File: config.mk
export PLATFORM = asap7
export DESIGN_NAME = pifo_enq_admission
export DESIGN_NICKNAME = d
export VERILOG_FILES = /design/src/rtl/pifo_enq_admission.sv
export SDC_FILE = /design/constraint.sdc
export NUM_CORES = 1
export LEC_CHECK = 0
export CORE_ASPECT_RATIO = 0.5
export CORE_UTILIZATION = 30
export CORNER = WC
export DETAILED_ROUTE_END_ITERATION = 12
export DONT_BUFFER_PORTS = 1
export GPL_TIMING_DRIVEN = 1
export PLACE_DENSITY = 0.47
export SETUP_SLACK_MARGIN = 5.0
export SLEW_MARGIN = 10
export SYNTH_ARGS = -nofsm -noshare
export SYNTH_HDL_FRONTEND = slang
export SYNTH_SLANG_ARGS = --single-unit
File: constraint.sdc
# times in ps, capacitances in fF
create_clock -name clk_in_0 -period 2610 [get_ports clk_in_0]
set_clock_uncertainty 15 [all_clocks]
set_input_delay 391.5 -clock clk_in_0 [delete_from_list [all_inputs] [get_ports clk_in_0]]
set_output_delay 391.5 -clock clk_in_0 [all_outputs]
set_load 1 [all_outputs]
File: src/rtl/pifo_enq_admission.sv
// pifo_enq_admission
// Admission stage in front of the PIFO scheduler. Resolves the destination
// queue from the SUME dst_port field, tracks per-queue buffer occupancy and
// decides admit/drop on the first beat of each packet. Admitted packets pass
// through combinationally with the queue index in tuser[34:32]; dropped
// packets are swallowed. The PIFO returns freed bytes on the rel_* port.
//
// Optional build macro: PIFO_ADM_STATS_EN adds adm_bytes, a wrapping 32-bit
// admitted-byte counter per queue (port 0 at the LSBs).
//
// state | meaning
// IDLE  | next beat is a first beat; admit/drop decided combinationally
// PASS  | forwarding the remaining beats of an admitted packet
// DROP  | consuming the remaining beats of a dropped packet
module pifo_enq_admission #(
    parameter int DATA_WIDTH      = 256,
    parameter int SUME_META_WIDTH = 128,
    parameter int PORT_NUM        = 5,
    parameter int PKT_BUFFER_SIZE = 128000,
    parameter int MIN_PKT_SIZE    = 64,
    parameter int MAX_PKT_SIZE    = 1518
) (
    input  logic                       clk_in_0,
    input  logic                       reset,
    input  logic [DATA_WIDTH-1:0]      s_axis_tdata,
    input  logic [DATA_WIDTH/8-1:0]    s_axis_tkeep,
    input  logic [SUME_META_WIDTH-1:0] s_axis_tuser,
    input  logic                       s_axis_tvalid,
    output logic                       s_axis_tready,
    input  logic                       s_axis_tlast,
    output logic [DATA_WIDTH-1:0]      m_axis_tdata,
    output logic [DATA_WIDTH/8-1:0]    m_axis_tkeep,
    output logic [SUME_META_WIDTH-1:0] m_axis_tuser,
    output logic                       m_axis_tvalid,
    input  logic                       m_axis_tready,
    output logic                       m_axis_tlast,
    input  logic                       rel_valid,
    input  logic [2:0]                 rel_port,
    input  logic [15:0]                rel_len,
    output logic                       drop_pulse,
    output logic [31:0]                drop_count
`ifdef PIFO_ADM_STATS_EN
    ,
    output logic [PORT_NUM*32-1:0]     adm_bytes
`endif
);

    localparam int OCC_W = $clog2(PKT_BUFFER_SIZE) + 1;
    localparam int SUM_W = OCC_W + 1;

    typedef enum logic [1:0] {IDLE, PASS, DROP} state_t;

    state_t               state, state_nxt;
    logic [OCC_W-1:0]     occ      [PORT_NUM];
    logic [OCC_W-1:0]     occ_nxt  [PORT_NUM];
    logic [SUM_W-1:0]     occ_sum  [PORT_NUM];
    logic [SUM_W-1:0]     occ_sub  [PORT_NUM];
    logic [OCC_W-1:0]     occ_sel;
    logic [2:0]           idx_dec, idx_lat, idx_out;
    logic                 idx_legal, len_ok, fits, admit;
    logic [7:0]           dst;
    logic [15:0]          pkt_len;
    logic [3:0]           dst_even, dst_odd;
    logic                 s_ready_c, m_valid_c, drop_c, adm_hs;
    logic [SUME_META_WIDTH-1:0] tuser_out;

    assign dst      = s_axis_tuser[31:24];
    assign pkt_len  = s_axis_tuser[15:0];
    assign dst_even = {dst[6], dst[4], dst[2], dst[0]};
    assign dst_odd  = {dst[7], dst[5], dst[3], dst[1]};

    // Queue decode: a single even bit selects nf0-nf3, odd-only selects DMA.
    always_comb begin
        idx_dec   = 3'd0;
        idx_legal = 1'b0;
        if (dst_odd == 4'b0000) begin
            case (dst_even)
                4'b0001: begin idx_dec = 3'd0; idx_legal = 1'b1; end
                4'b0010: begin idx_dec = 3'd1; idx_legal = 1'b1; end
                4'b0100: begin idx_dec = 3'd2; idx_legal = 1'b1; end
                4'b1000: begin idx_dec = 3'd3; idx_legal = 1'b1; end
                default: begin idx_dec = 3'd0; idx_legal = 1'b0; end
            endcase
        end else if (dst_even == 4'b0000) begin
            idx_dec   = 3'd4;
            idx_legal = 1'b1;
        end
    end

    // Occupancy of the decoded queue, used by the admission check.
    always_comb begin
        occ_sel = '0;
        for (int p = 0; p < PORT_NUM; p++) begin
            if (idx_dec == p[2:0]) occ_sel = occ[p];
        end
    end

    // Fit check is one bit wider than the counter so it can never wrap.
    assign len_ok = (pkt_len >= 16'(MIN_PKT_SIZE)) && (pkt_len <= 16'(MAX_PKT_SIZE));
    assign fits   = ({1'b0, occ_sel} + SUM_W'(pkt_len)) <= SUM_W'(PKT_BUFFER_SIZE);
    assign admit  = idx_legal & len_ok & fits;

    // Next-state and handshake routing.
    always_comb begin
        state_nxt = state;
        s_ready_c = 1'b0;
        m_valid_c = 1'b0;
        drop_c    = 1'b0;
        adm_hs    = 1'b0;
        idx_out   = idx_lat;
        case (state)
            IDLE: begin
                idx_out = idx_dec;
                if (admit) begin
                    m_valid_c = s_axis_tvalid;
                    s_ready_c = m_axis_tready;
                    if (s_axis_tvalid && m_axis_tready) begin
                        adm_hs = 1'b1;
                        if (!s_axis_tlast) state_nxt = PASS;
                    end
                end else begin
                    s_ready_c = 1'b1;
                    if (s_axis_tvalid) begin
                        drop_c = 1'b1;
                        if (!s_axis_tlast) state_nxt = DROP;
                    end
                end
            end
            PASS: begin
                m_valid_c = s_axis_tvalid;
                s_ready_c = m_axis_tready;
                if (s_axis_tvalid && m_axis_tready && s_axis_tlast) state_nxt = IDLE;
            end
            DROP: begin
                s_ready_c = 1'b1;
                if (s_axis_tvalid && s_axis_tlast) state_nxt = IDLE;
            end
            default: state_nxt = IDLE;
        endcase
    end

    // Forwarded metadata with the queue index overlaid on bits [34:32].
    always_comb begin
        tuser_out        = s_axis_tuser;
        tuser_out[34:32] = idx_out;
    end

    // Outputs are held at zero while reset is asserted, even though the
    // data path is combinational from the slave side.
    assign s_axis_tready = reset & s_ready_c;
    assign m_axis_tvalid = reset & m_valid_c;
    assign drop_pulse    = reset & drop_c;
    assign m_axis_tdata  = reset ? s_axis_tdata : '0;
    assign m_axis_tkeep  = reset ? s_axis_tkeep : '0;
    assign m_axis_tlast  = reset & s_axis_tlast;
    assign m_axis_tuser  = reset ? tuser_out : '0;

    // Per-queue update: add admitted length, subtract release, floor at 0.
    always_comb begin
        for (int p = 0; p < PORT_NUM; p++) begin
            occ_sum[p] = {1'b0, occ[p]};
            occ_sub[p] = '0;
            if (adm_hs && (idx_dec == p[2:0])) occ_sum[p] = {1'b0, occ[p]} + SUM_W'(pkt_len);
            if (rel_valid && (rel_port == p[2:0])) occ_sub[p] = SUM_W'(rel_len);
            occ_nxt[p] = (occ_sum[p] >= occ_sub[p]) ? OCC_W'(occ_sum[p] - occ_sub[p]) : '0;
        end
    end

    // State register.
    always_ff @(posedge clk_in_0 or negedge reset) begin
        if (!reset) state <= IDLE;
        else        state <= state_nxt;
    end

    // Occupancy counters.
    always_ff @(posedge clk_in_0 or negedge reset) begin
        if (!reset) begin
            for (int p = 0; p < PORT_NUM; p++) occ[p] <= '0;
        end else begin
            for (int p = 0; p < PORT_NUM; p++) occ[p] <= occ_nxt[p];
        end
    end

    // Latch the queue index of an admitted packet for its remaining beats.
    always_ff @(posedge clk_in_0 or negedge reset) begin
        if (!reset)      idx_lat <= 3'd0;
        else if (adm_hs) idx_lat <= idx_dec;
    end

    // Saturating drop counter.
    always_ff @(posedge clk_in_0 or negedge reset) begin
        if (!reset)                             drop_count <= '0;
        else if (drop_c && (drop_count != '1)) drop_count <= drop_count + 32'd1;
    end

`ifdef PIFO_ADM_STATS_EN
    logic [31:0] adm_cnt [PORT_NUM];

    // Wrapping admitted-byte counters per queue.
    always_ff @(posedge clk_in_0 or negedge reset) begin
        if (!reset) begin
            for (int p = 0; p < PORT_NUM; p++) adm_cnt[p] <= '0;
        end else if (adm_hs) begin
            for (int p = 0; p < PORT_NUM; p++) begin
                if (idx_dec == p[2:0]) adm_cnt[p] <= adm_cnt[p] + 32'(pkt_len);
            end
        end
    end

    for (genvar g = 0; g < PORT_NUM; g++) begin : g_stats
        assign adm_bytes[g*32 +: 32] = adm_cnt[g];
    end
`endif

endmodule

==> results.cfg, run 1 <==
[status]
status = finished clean

[cts]
cts.htree.levels = 4
clock-root-buffer = BUFx16f
cts_tree = done
cts_hold_buf = 0
cts_resized = 0
clock-sinks = 127
clk_path_buf_depth = 2
clkSlewWorstSetupHoldPaths_ps = 19
cts_buffers = 17
insertion_delay_ps = 108
post-cts-setup-buffers = 0

[die]
design.core.area_um2 = 1170
die_area_um2 = 1330
num_io_pins = 893
die_h_um = 26.3
start_util = 0.304
die_width_um = 50.6
rows = 89

[placed_design]
dpl_worst_slack_ps = 584
place.port_buffers = 0
dp.final_hpwl_um = 15400
gp_congestion = 0.897

[power]
power.density_nw_per_um2 = 1830
leakage_uw = 4.05
finalPower_uw = 670
ir_worst_vdd_v = 0.000698

[global_route]
grt_max_degree = 171
gr-total-overflow = 0
grt_pass1_wl_um = 23200
grt_usage = 0.158
first_global_vias = 26422

[synthesis]
synth-main-ff-cell = DFFASRHQNx1
synth_cells = 3065
ys_seq_elements = 127
synthDistinctLibCells = 47
syn_avg_cell_area_um2 = 0.115
netlist_area_um2 = 354
ys_seq_area_frac = 0.136
synth_warnings = 1
ys_async_sr_fraction = 1.00

[drt]
vias = 31917
remaining_drc_errors = 0
totalWireLength_um = 18300
avgViaCountPerCell = 9.71
drt_iter0_markers = 780
dr.pass1.iters = 4
ant_nets = 0
wire_per_inst_um = 5.58

[worst_setup_path]
cp_cell_sequence = OR4x1 -> OR4x1 -> BUFx2 -> OA22x2 -> AND4x1 -> OR5x1 -> AO21x1 -> AOI211x1 -> NOR2x1 -> XNOR2x1 -> OR4x1 -> OR3x2 -> BUFx3 -> NAND2x2 -> OA21x2 -> OA21x2
reg2regPathDepth = 24
cp_max_fo = 36
cp_data_arrival_time_ps = 1603
critical_path_class = primary input to primary output
crit_required_ps = 2204
start_kind = primary input
end_kind = primary output
worst_path_max_delay_cell = OR3x2
critical_path.max_stage_delay_ps = 128
worst_path_most_repeated_cell = OR4x1

[timing]
setup-tns-final_ps = 0
tightest_slew_ps = 256
slew_viol_final = 0
setup_viol = 0
min_period_ps = 2010
setup_ws_ps = 600
hold_viol_final = 0
post-route-period-util = 0.770
slew_headroom = 0.200
fmax_mhz = 498
rsz0062_at_grt = false
whs_ps = 73.2

[final_layout]
diodes = 0
nets = 3512
layout_common_cells = 672 x AND2x2, 229 x INVx1, 196 x XNOR2x2
area_growth_pct = 3.63
finalCoreUtilization = 0.315
layout-drive-gt1-share = 0.465
final_common_cell = AND2x2

[min_path]
holdPathStages = 1
min-delay-path-class = register to register

[job]
drv_cap = 0
## registers in the layout (all words and copies together), names as in the netlist
signal	cells
drop_count	32
idx_lat	3
occ	90
state	2
## cells by family (layout without fill, tap and decap cells)
kind of cell | after synthesis | in the layout | share of synthesized area
flip-flops | 127 | 127 | 0.136
AO/OA/AOI/OAI | 654 | 654 | 0.239
other | 1 | 127 | 0.000124
AND/OR/NAND/NOR | 1478 | 1478 | 0.388
buffers and inverters | 421 | 294 | 0.0701
adder cells (fa/ha/maj) | 136 | 136 | 0.0546
XOR/XNOR | 248 | 248 | 0.112
## path summary, 6_finish.rpt
kind / start / endpoint / slack (ps)
setup / recovery: s_axis_tuser[25] / s_axis_tready / 600
hold / removal: drop_count[31] / drop_count[31] / 73
hold reg to reg: drop_count[31] / drop_count[31] / 73
min in group asynchronous: reset / drop_count[14] / 250
max in group asynchronous: reset / occ[76] / 2032
setup reg to reg: occ[79] / occ[64] / 1008
## where the power goes
| group | leakage (µW) | switching (µW) | internal (µW) |
|---|---|---|---|
| registers | 0.288 | 35.9 | 65.7 |
| logic | 3.57 | 226 | 254 |
| clock network | 0.201 | 29.4 | 54.5 |
## cells in the mapped netlist (all sizes together) (67+ instances only)
cell | instances | area (µm²)
NAND2 | 168 | 14.8
BUF | 192 | 14.8
AND2 | 672 | 58.8
OR3 | 145 | 12.7
AND4 | 68 | 6.94
OA21 | 100 | 10.2
XNOR2 | 198 | 31.8
AND3 | 124 | 10.8
DFFASRHQN | 127 | 48.1
OR4 | 67 | 6.84
MAJ | 116 | 15.2
AO21 | 162 | 14.2
INV | 229 | 10.0
## area by class of cell
cell class,instances,area [µm²]
clock inverters,15,3.56
clock buffers,17,7.32
multi-input cells,2516,281
repair buffers,33,4.72
well taps,223,6.50
fillers,5571,799
flip-flops and latches,127,48.1
inverters,229,10.0
tie cells,127,5.55
## metrics by stage
| step | instance area, µm² | std cells |
|---|---|---|
| after global routing | 367 | 3287 |
| after global placement | 355 | 3253 |
| after detailed placement | 355 | 3253 |
| after floorplan | 359 | 3191 |
| after CTS | 366 | 3285 |
| final | 367 | 3287 |
## layer usage
layer  global-route usage  up-vias  routed length, µm
M2                  0.303    17686               5970
M4                  0.111      842               2970
M6                 0.0392       30                480
M7                      0        -                  3
M3                  0.263     2795               7180
M5                 0.0881       64               1730
M1                      -    10500                  -
## worst max-delay path, delay by kind of cell
kind	cells	cell delay [ps]
buffers and inverters	2	182
AOI/OAI and AO/OA	5	277
and+or+nand+nor	8	672
xor gates and xnor gates	1	39
No activity file was read; power rests on OpenSTA's default activity.
==> run 2: changes to the inputs <==
- clock period: 2610 -> 1990 ps (I/O delays scaled with it)
==> run 2 against run 1 <==
Net effect:
- the run now ends with max-slew violations unresolved
- sequential power increased by 31%
- critical path depth grew 6
- design area hardly changed
- utilization about the same
- sequential share of layout area about the same
- via count increased by 0.83%
- total power grew 31%
- combinational power up 31%
- first-iteration DRC count increased by 2.7%
- die area is the same
- critical endpoint is now occ[50]
==> results.cfg, run 2 (same netlist as run 1, synthesis figures left out) <==
[status]
status = complete, but fails checks
violations = max-slew violations

[cts]
post-cts-setup-buffers = 0
cts_hold_buf = 0
cts_resized = 0
clock-root-buffer = BUFx16f
cts_buffers = 17
clk_path_buf_depth = 2
cts.htree.levels = 4
clkSlewWorstSetupHoldPaths_ps = 19
clock-sinks = 127
insertion_delay_ps = 108
cts_tree = done

[drt]
dr.pass1.iters = 6
avgViaCountPerCell = 9.77
vias = 32183
remaining_drc_errors = 0
wire_per_inst_um = 5.59
totalWireLength_um = 18400
ant_nets = 0
drt_iter0_markers = 801

[timing]
min_period_ps = 1796
fmax_mhz = 557
post-route-period-util = 0.903
setup_viol = 0
tightest_slew_ps = 325
slew_headroom = -0.0143
setup_ws_ps = 194
rsz0062_at_grt = false
setup-tns-final_ps = 0
hold_viol_final = 0
slew_viol_final = 24

[worst_setup_path]
critical_path_class = primary input to register
crit_family = simple AND/OR/NAND/NOR gates
crit_buf_inv = 3
end_kind = register
cp_cell_sequence = OR4x1 -> BUFx2 -> OR3x1 -> BUFx2 -> AO21x1 -> AND4x1 -> OR5x1 -> AO21x1 -> AOI211x1 -> NOR2x1 -> XNOR2x2 -> AND4x1 -> AND3x1 -> BUFx6f -> OA31x2 -> OR2x2 -> XNOR2x2 -> OR3x1 -> OA211x2 -> OA221x2 -> NAND2x1 -> AND4x1
worst_path_max_delay_cell = AND3x1
cp_data_arrival_time_ps = 1847
worst_path_most_repeated_cell = AND4x1
start_kind = primary input
cp_max_fo = 51
crit_required_ps = 2041
critical_path.max_stage_delay_ps = 136

[power]
ir_worst_vdd_v = 0.000900
power.density_nw_per_um2 = 2400
leakage_uw = 4.06
finalPower_uw = 879

[die]
die_area_um2 = 1330
rows = 89
num_io_pins = 893
design.core.area_um2 = 1170
die_width_um = 50.6
start_util = 0.304
die_h_um = 26.3

[min_path]
min-delay-path-class = register to register

[final_layout]
largest_register_ffs = 90
diodes = 0
multi_input_area_um2 = 281
final_common_cell = AND2x2
area_growth_pct = 3.59
layout-drive-gt1-share = 0.466
nets = 3518
layout_common_cells = 672 x AND2x2, 229 x INVx1, 196 x XNOR2x2
fillCellCount = 5554
finalCoreUtilization = 0.315
top_regs = occ: 90 flops, drop_count: 32 flops, idx_lat: 3 flops
regArea_um2 = 48.1
top_register = occ

[global_route]
grt_pass1_wl_um = 23300
gr-total-overflow = 0
first_global_vias = 26246
grt_usage = 0.158
grt_max_degree = 171

[placed_design]
dp.final_hpwl_um = 15500
dpl_worst_slack_ps = 122
place.port_buffers = 0
gp_congestion = 0.903

[job]
drv_cap = 0
-- run 2: cell types whose count changed in the layout (fill, tap and decap cells not counted), sizes merged --
cell	delta
BUF	+6
CKINVDC	-1
INV	+1
-- run 2: final cells by class --
type	instances	area share
clock buffer	17	0.0200
clock inverter	15	0.00891
inverter	229	0.0273
multi-input combinational	2516	0.766
sequential	127	0.131
tap	223	0.0177
tie	127	0.0152
timing repair buffer	39	0.0134
-- run 2: path summary, 6_finish.rpt --
kind	start	to	slack [ps]	cells after the start
worst max-delay path	s_axis_tuser[25]	occ[50]	194	22
worst min-delay path	drop_count[31]	drop_count[31]	72	1
worst max register to register	occ[79]	occ[50]	447	19
worst min register to register	drop_count[31]	drop_count[31]	72	1
max in group asynchronous	reset	occ[79]	1511	3
min in group asynchronous	reset	drop_count[14]	148	0
-- run 2: where the power goes --
part	leakage [µW]	internal [µW]	switching (µW)
Clock	0.201	71.4	38.9
Combinational	3.57	334	298
Sequential	0.288	86.1	47.5
Total	4.06	491	384
-- run 2: metrics by stage --
stage | std cells | hold WS [ps] | instance area, µm²
final | 3293 | 71.8 | 367
after global placement | 3260 | 71.9 | 356
after detailed placement | 3260 | 71.9 | 356
after CTS | 3292 | 72.3 | 366
after floorplan | 3191 | 67.3 | 359
after global routing | 3293 | 76.6 | 367
-- run 2: worst reg2reg max path: cells and delay by family, from the launching register on --
family	cells	stage delay (ps)
AO/OA/AOI/OAI	6	404
XOR/XNOR	2	111
buffers and inverters	2	191
flip-flops	1	144
AND/OR/NAND/NOR	9	652
-- run 2: layer usage --
layer | part of all wire | wire length (µm) | GRT usage | up-vias
M7 | 0.00011 | 2 | 0 | -
M4 | 0.16 | 2980 | 0.111 | 842
M2 | 0.33 | 6070 | 0.307 | 17854
M1 | - | - | - | 10517
M3 | 0.39 | 7230 | 0.264 | 2874
M6 | 0.024 | 438 | 0.0350 | 28
M5 | 0.092 | 1690 | 0.0850 | 68
==> run 3: changes to the inputs <==
- CELL_PAD_IN_SITES_DETAIL_PLACEMENT: not set -> 0
- CELL_PAD_IN_SITES_GLOBAL_PLACEMENT: not set -> 1
- CORE_MARGIN: not set -> 1
- PLACE_DENSITY: 0.47 -> 0.58
==> run 3 against run 2 <==
Net effect:
- the run now ends clean
- critical path depth grew 2
- worst setup slack better by 22 ps
- combinational power shrank 1%
- final cell count hardly changed
- wire length is 6.0% lower
- sequential power is essentially flat
- sequential cell count did not move
- via count fell by 2.1%
- fmax is 1.2% higher
- first-iteration DRC count shrank 23%
- largest cell class unchanged
==> results.cfg, run 3 (same netlist as run 1, synthesis figures left out) <==
[timing]
setup-tns-final_ps = 0
slew_viol_final = 0
tightest_slew_ps = 276
setup_viol = 0
hold_viol_final = 0
post-route-period-util = 0.892
slew_headroom = 0.137
rsz0062_at_grt = false
min_period_ps = 1774
setup_ws_ps = 216
fmax_mhz = 564
whs_ps = 72.1

[cts]
clock-sinks = 127
clock-root-buffer = BUFx16f
cts.htree.levels = 4
clk_path_buf_depth = 2
cts_buffers = 17
clkSlewWorstSetupHoldPaths_ps = 19
cts_tree = done
cts_resized = 0
cts_hold_buf = 0
insertion_delay_ps = 109
post-cts-setup-buffers = 0

[worst_setup_path]
end_kind = register
critical_path_class = primary input to register
cp_cell_sequence = OR4x1 -> OR4x1 -> OA22x2 -> AND4x1 -> OR5x1 -> AO21x1 -> AOI211x1 -> NOR2x1 -> XNOR2x2 -> AND4x1 -> AND3x1 -> OA31x2 -> OA21x2 -> INVx1 -> FAx1 -> OR3x1 -> AO21x1 -> AND4x1 -> OA211x2 -> OA31x2 -> OAI21x1 -> AO221x1 -> NOR3x1 -> AO21x1
reg2reg_to = occ[52]
worst_path_max_delay_cell = OR4x1
r2r_slack_ps = 469
reg2regPathDepth = 23
crit_buf_inv = 1
crit_start = s_axis_tuser[27]
crit_family = simple AND/OR/NAND/NOR gates
path_depth = 24
regToRegStartpoint = occ[79]
cp_max_fo = 18
start_kind = primary input
crit_required_ps = 2037
cp_data_arrival_time_ps = 1821
critical_path.max_stage_delay_ps = 163
crit_path_end = occ[52]

[drt]
drt_iter0_markers = 614
remaining_drc_errors = 0
vias = 31507
wire_per_inst_um = 5.25
avgViaCountPerCell = 9.56
ant_nets = 0
totalWireLength_um = 17300
dr.pass1.iters = 5

[global_route]
grt_usage = 0.149
grt_max_degree = 198
first_global_vias = 25827
grt_pass1_wl_um = 22200
gr-total-overflow = 0

[final_layout]
diodes = 0
nets = 3521
multi_input_area_um2 = 281
layout-drive-gt1-share = 0.467
top_register = occ
layout_common_cells = 672 x AND2x2, 229 x INVx1, 196 x XNOR2x2
regArea_um2 = 48.1
largest_register_ffs = 90
fin_cells = 3296
top_regs = occ: 90 flops, drop_count: 32 flops, idx_lat: 3 flops
fillCellCount = 5528
final_common_cell = AND2x2
area_growth_pct = 3.60

[die]
start_util = 0.304
die_h_um = 26.3
die_area_um2 = 1330
rows = 89
num_io_pins = 893
die_width_um = 50.6
design.core.area_um2 = 1170

[placed_design]
dp.final_hpwl_um = 14500
place_inst = 3263
place.port_buffers = 0
dpl_worst_slack_ps = 146
gp_congestion = 0.839

[status]
status = finished clean

[power]
power.density_nw_per_um2 = 2370
finalPower_uw = 870
leakage_uw = 4.06
ir_worst_vdd_v = 0.000865

[min_path]
holdPathStages = 1
min-delay-path-class = register to register

[job]
drv_cap = 0
-- run 3: changes by cell type in the layout (fill, tap and decap cells not counted), moves of 2 or more --
cell	delta
BUFx5	+2
INVx5	-2
BUFx2	-3
CKINVDCx5p33	+3
BUFx3	+6
CKINVDCx8	-3
INVx8	+2
-- run 3: report_power, final --
group	internal (µW)	total, µW	switching, µW	leakage (µW)
combinational	334	627	290	3.57
sequential	86.1	132	45.7	0.288
clock	71.4	110	38.9	0.201
-- run 3: how the worst min path moves through the flow --
| stage | startpoint | endpoint |
|---|---|---|
| detailed placement | drop_count[31] | drop_count[31] |
| floorplan | drop_count[31] | drop_count[31] |
| CTS | drop_count[31] | drop_count[31] |
| global route | drop_count[31] | drop_count[31] |
| global placement | drop_count[31] | drop_count[31] |
| finish | drop_count[31] | drop_count[31] |
-- run 3: final cells by class --
| cell class | instances | area share |
|---|---|---|
| Clock buffer | 17 | 0.0200 |
| Tap cell | 223 | 0.0177 |
| Inverter | 229 | 0.0273 |
| Sequential cell | 127 | 0.131 |
| Multi-Input combinational cell | 2516 | 0.766 |
| Clock inverter | 15 | 0.00907 |
| Tie cell | 127 | 0.0152 |
| Timing Repair Buffer | 42 | 0.0132 |
-- run 3: stage by stage --
step / cell area [µm²] / util
after floorplan: 359 / -
after global placement: 356 / 0.305
after detailed placement: 356 / 0.305
after CTS: 366 / 0.314
after global routing: 367 / 0.315
final: 367 / 0.315
-- run 3: metal layers --
metal / routed length (µm) / up-vias / share of wire / global-route usage
M7: 28 / - / 0.0016 / 0.00204
M5: 1470 / 72 / 0.085 / 0.0749
M3: 6680 / 2747 / 0.39 / 0.242
M6: 403 / 22 / 0.023 / 0.0331
M1: - / 10522 / - / -
M2: 5750 / 17315 / 0.33 / 0.295
M4: 2970 / 829 / 0.17 / 0.110
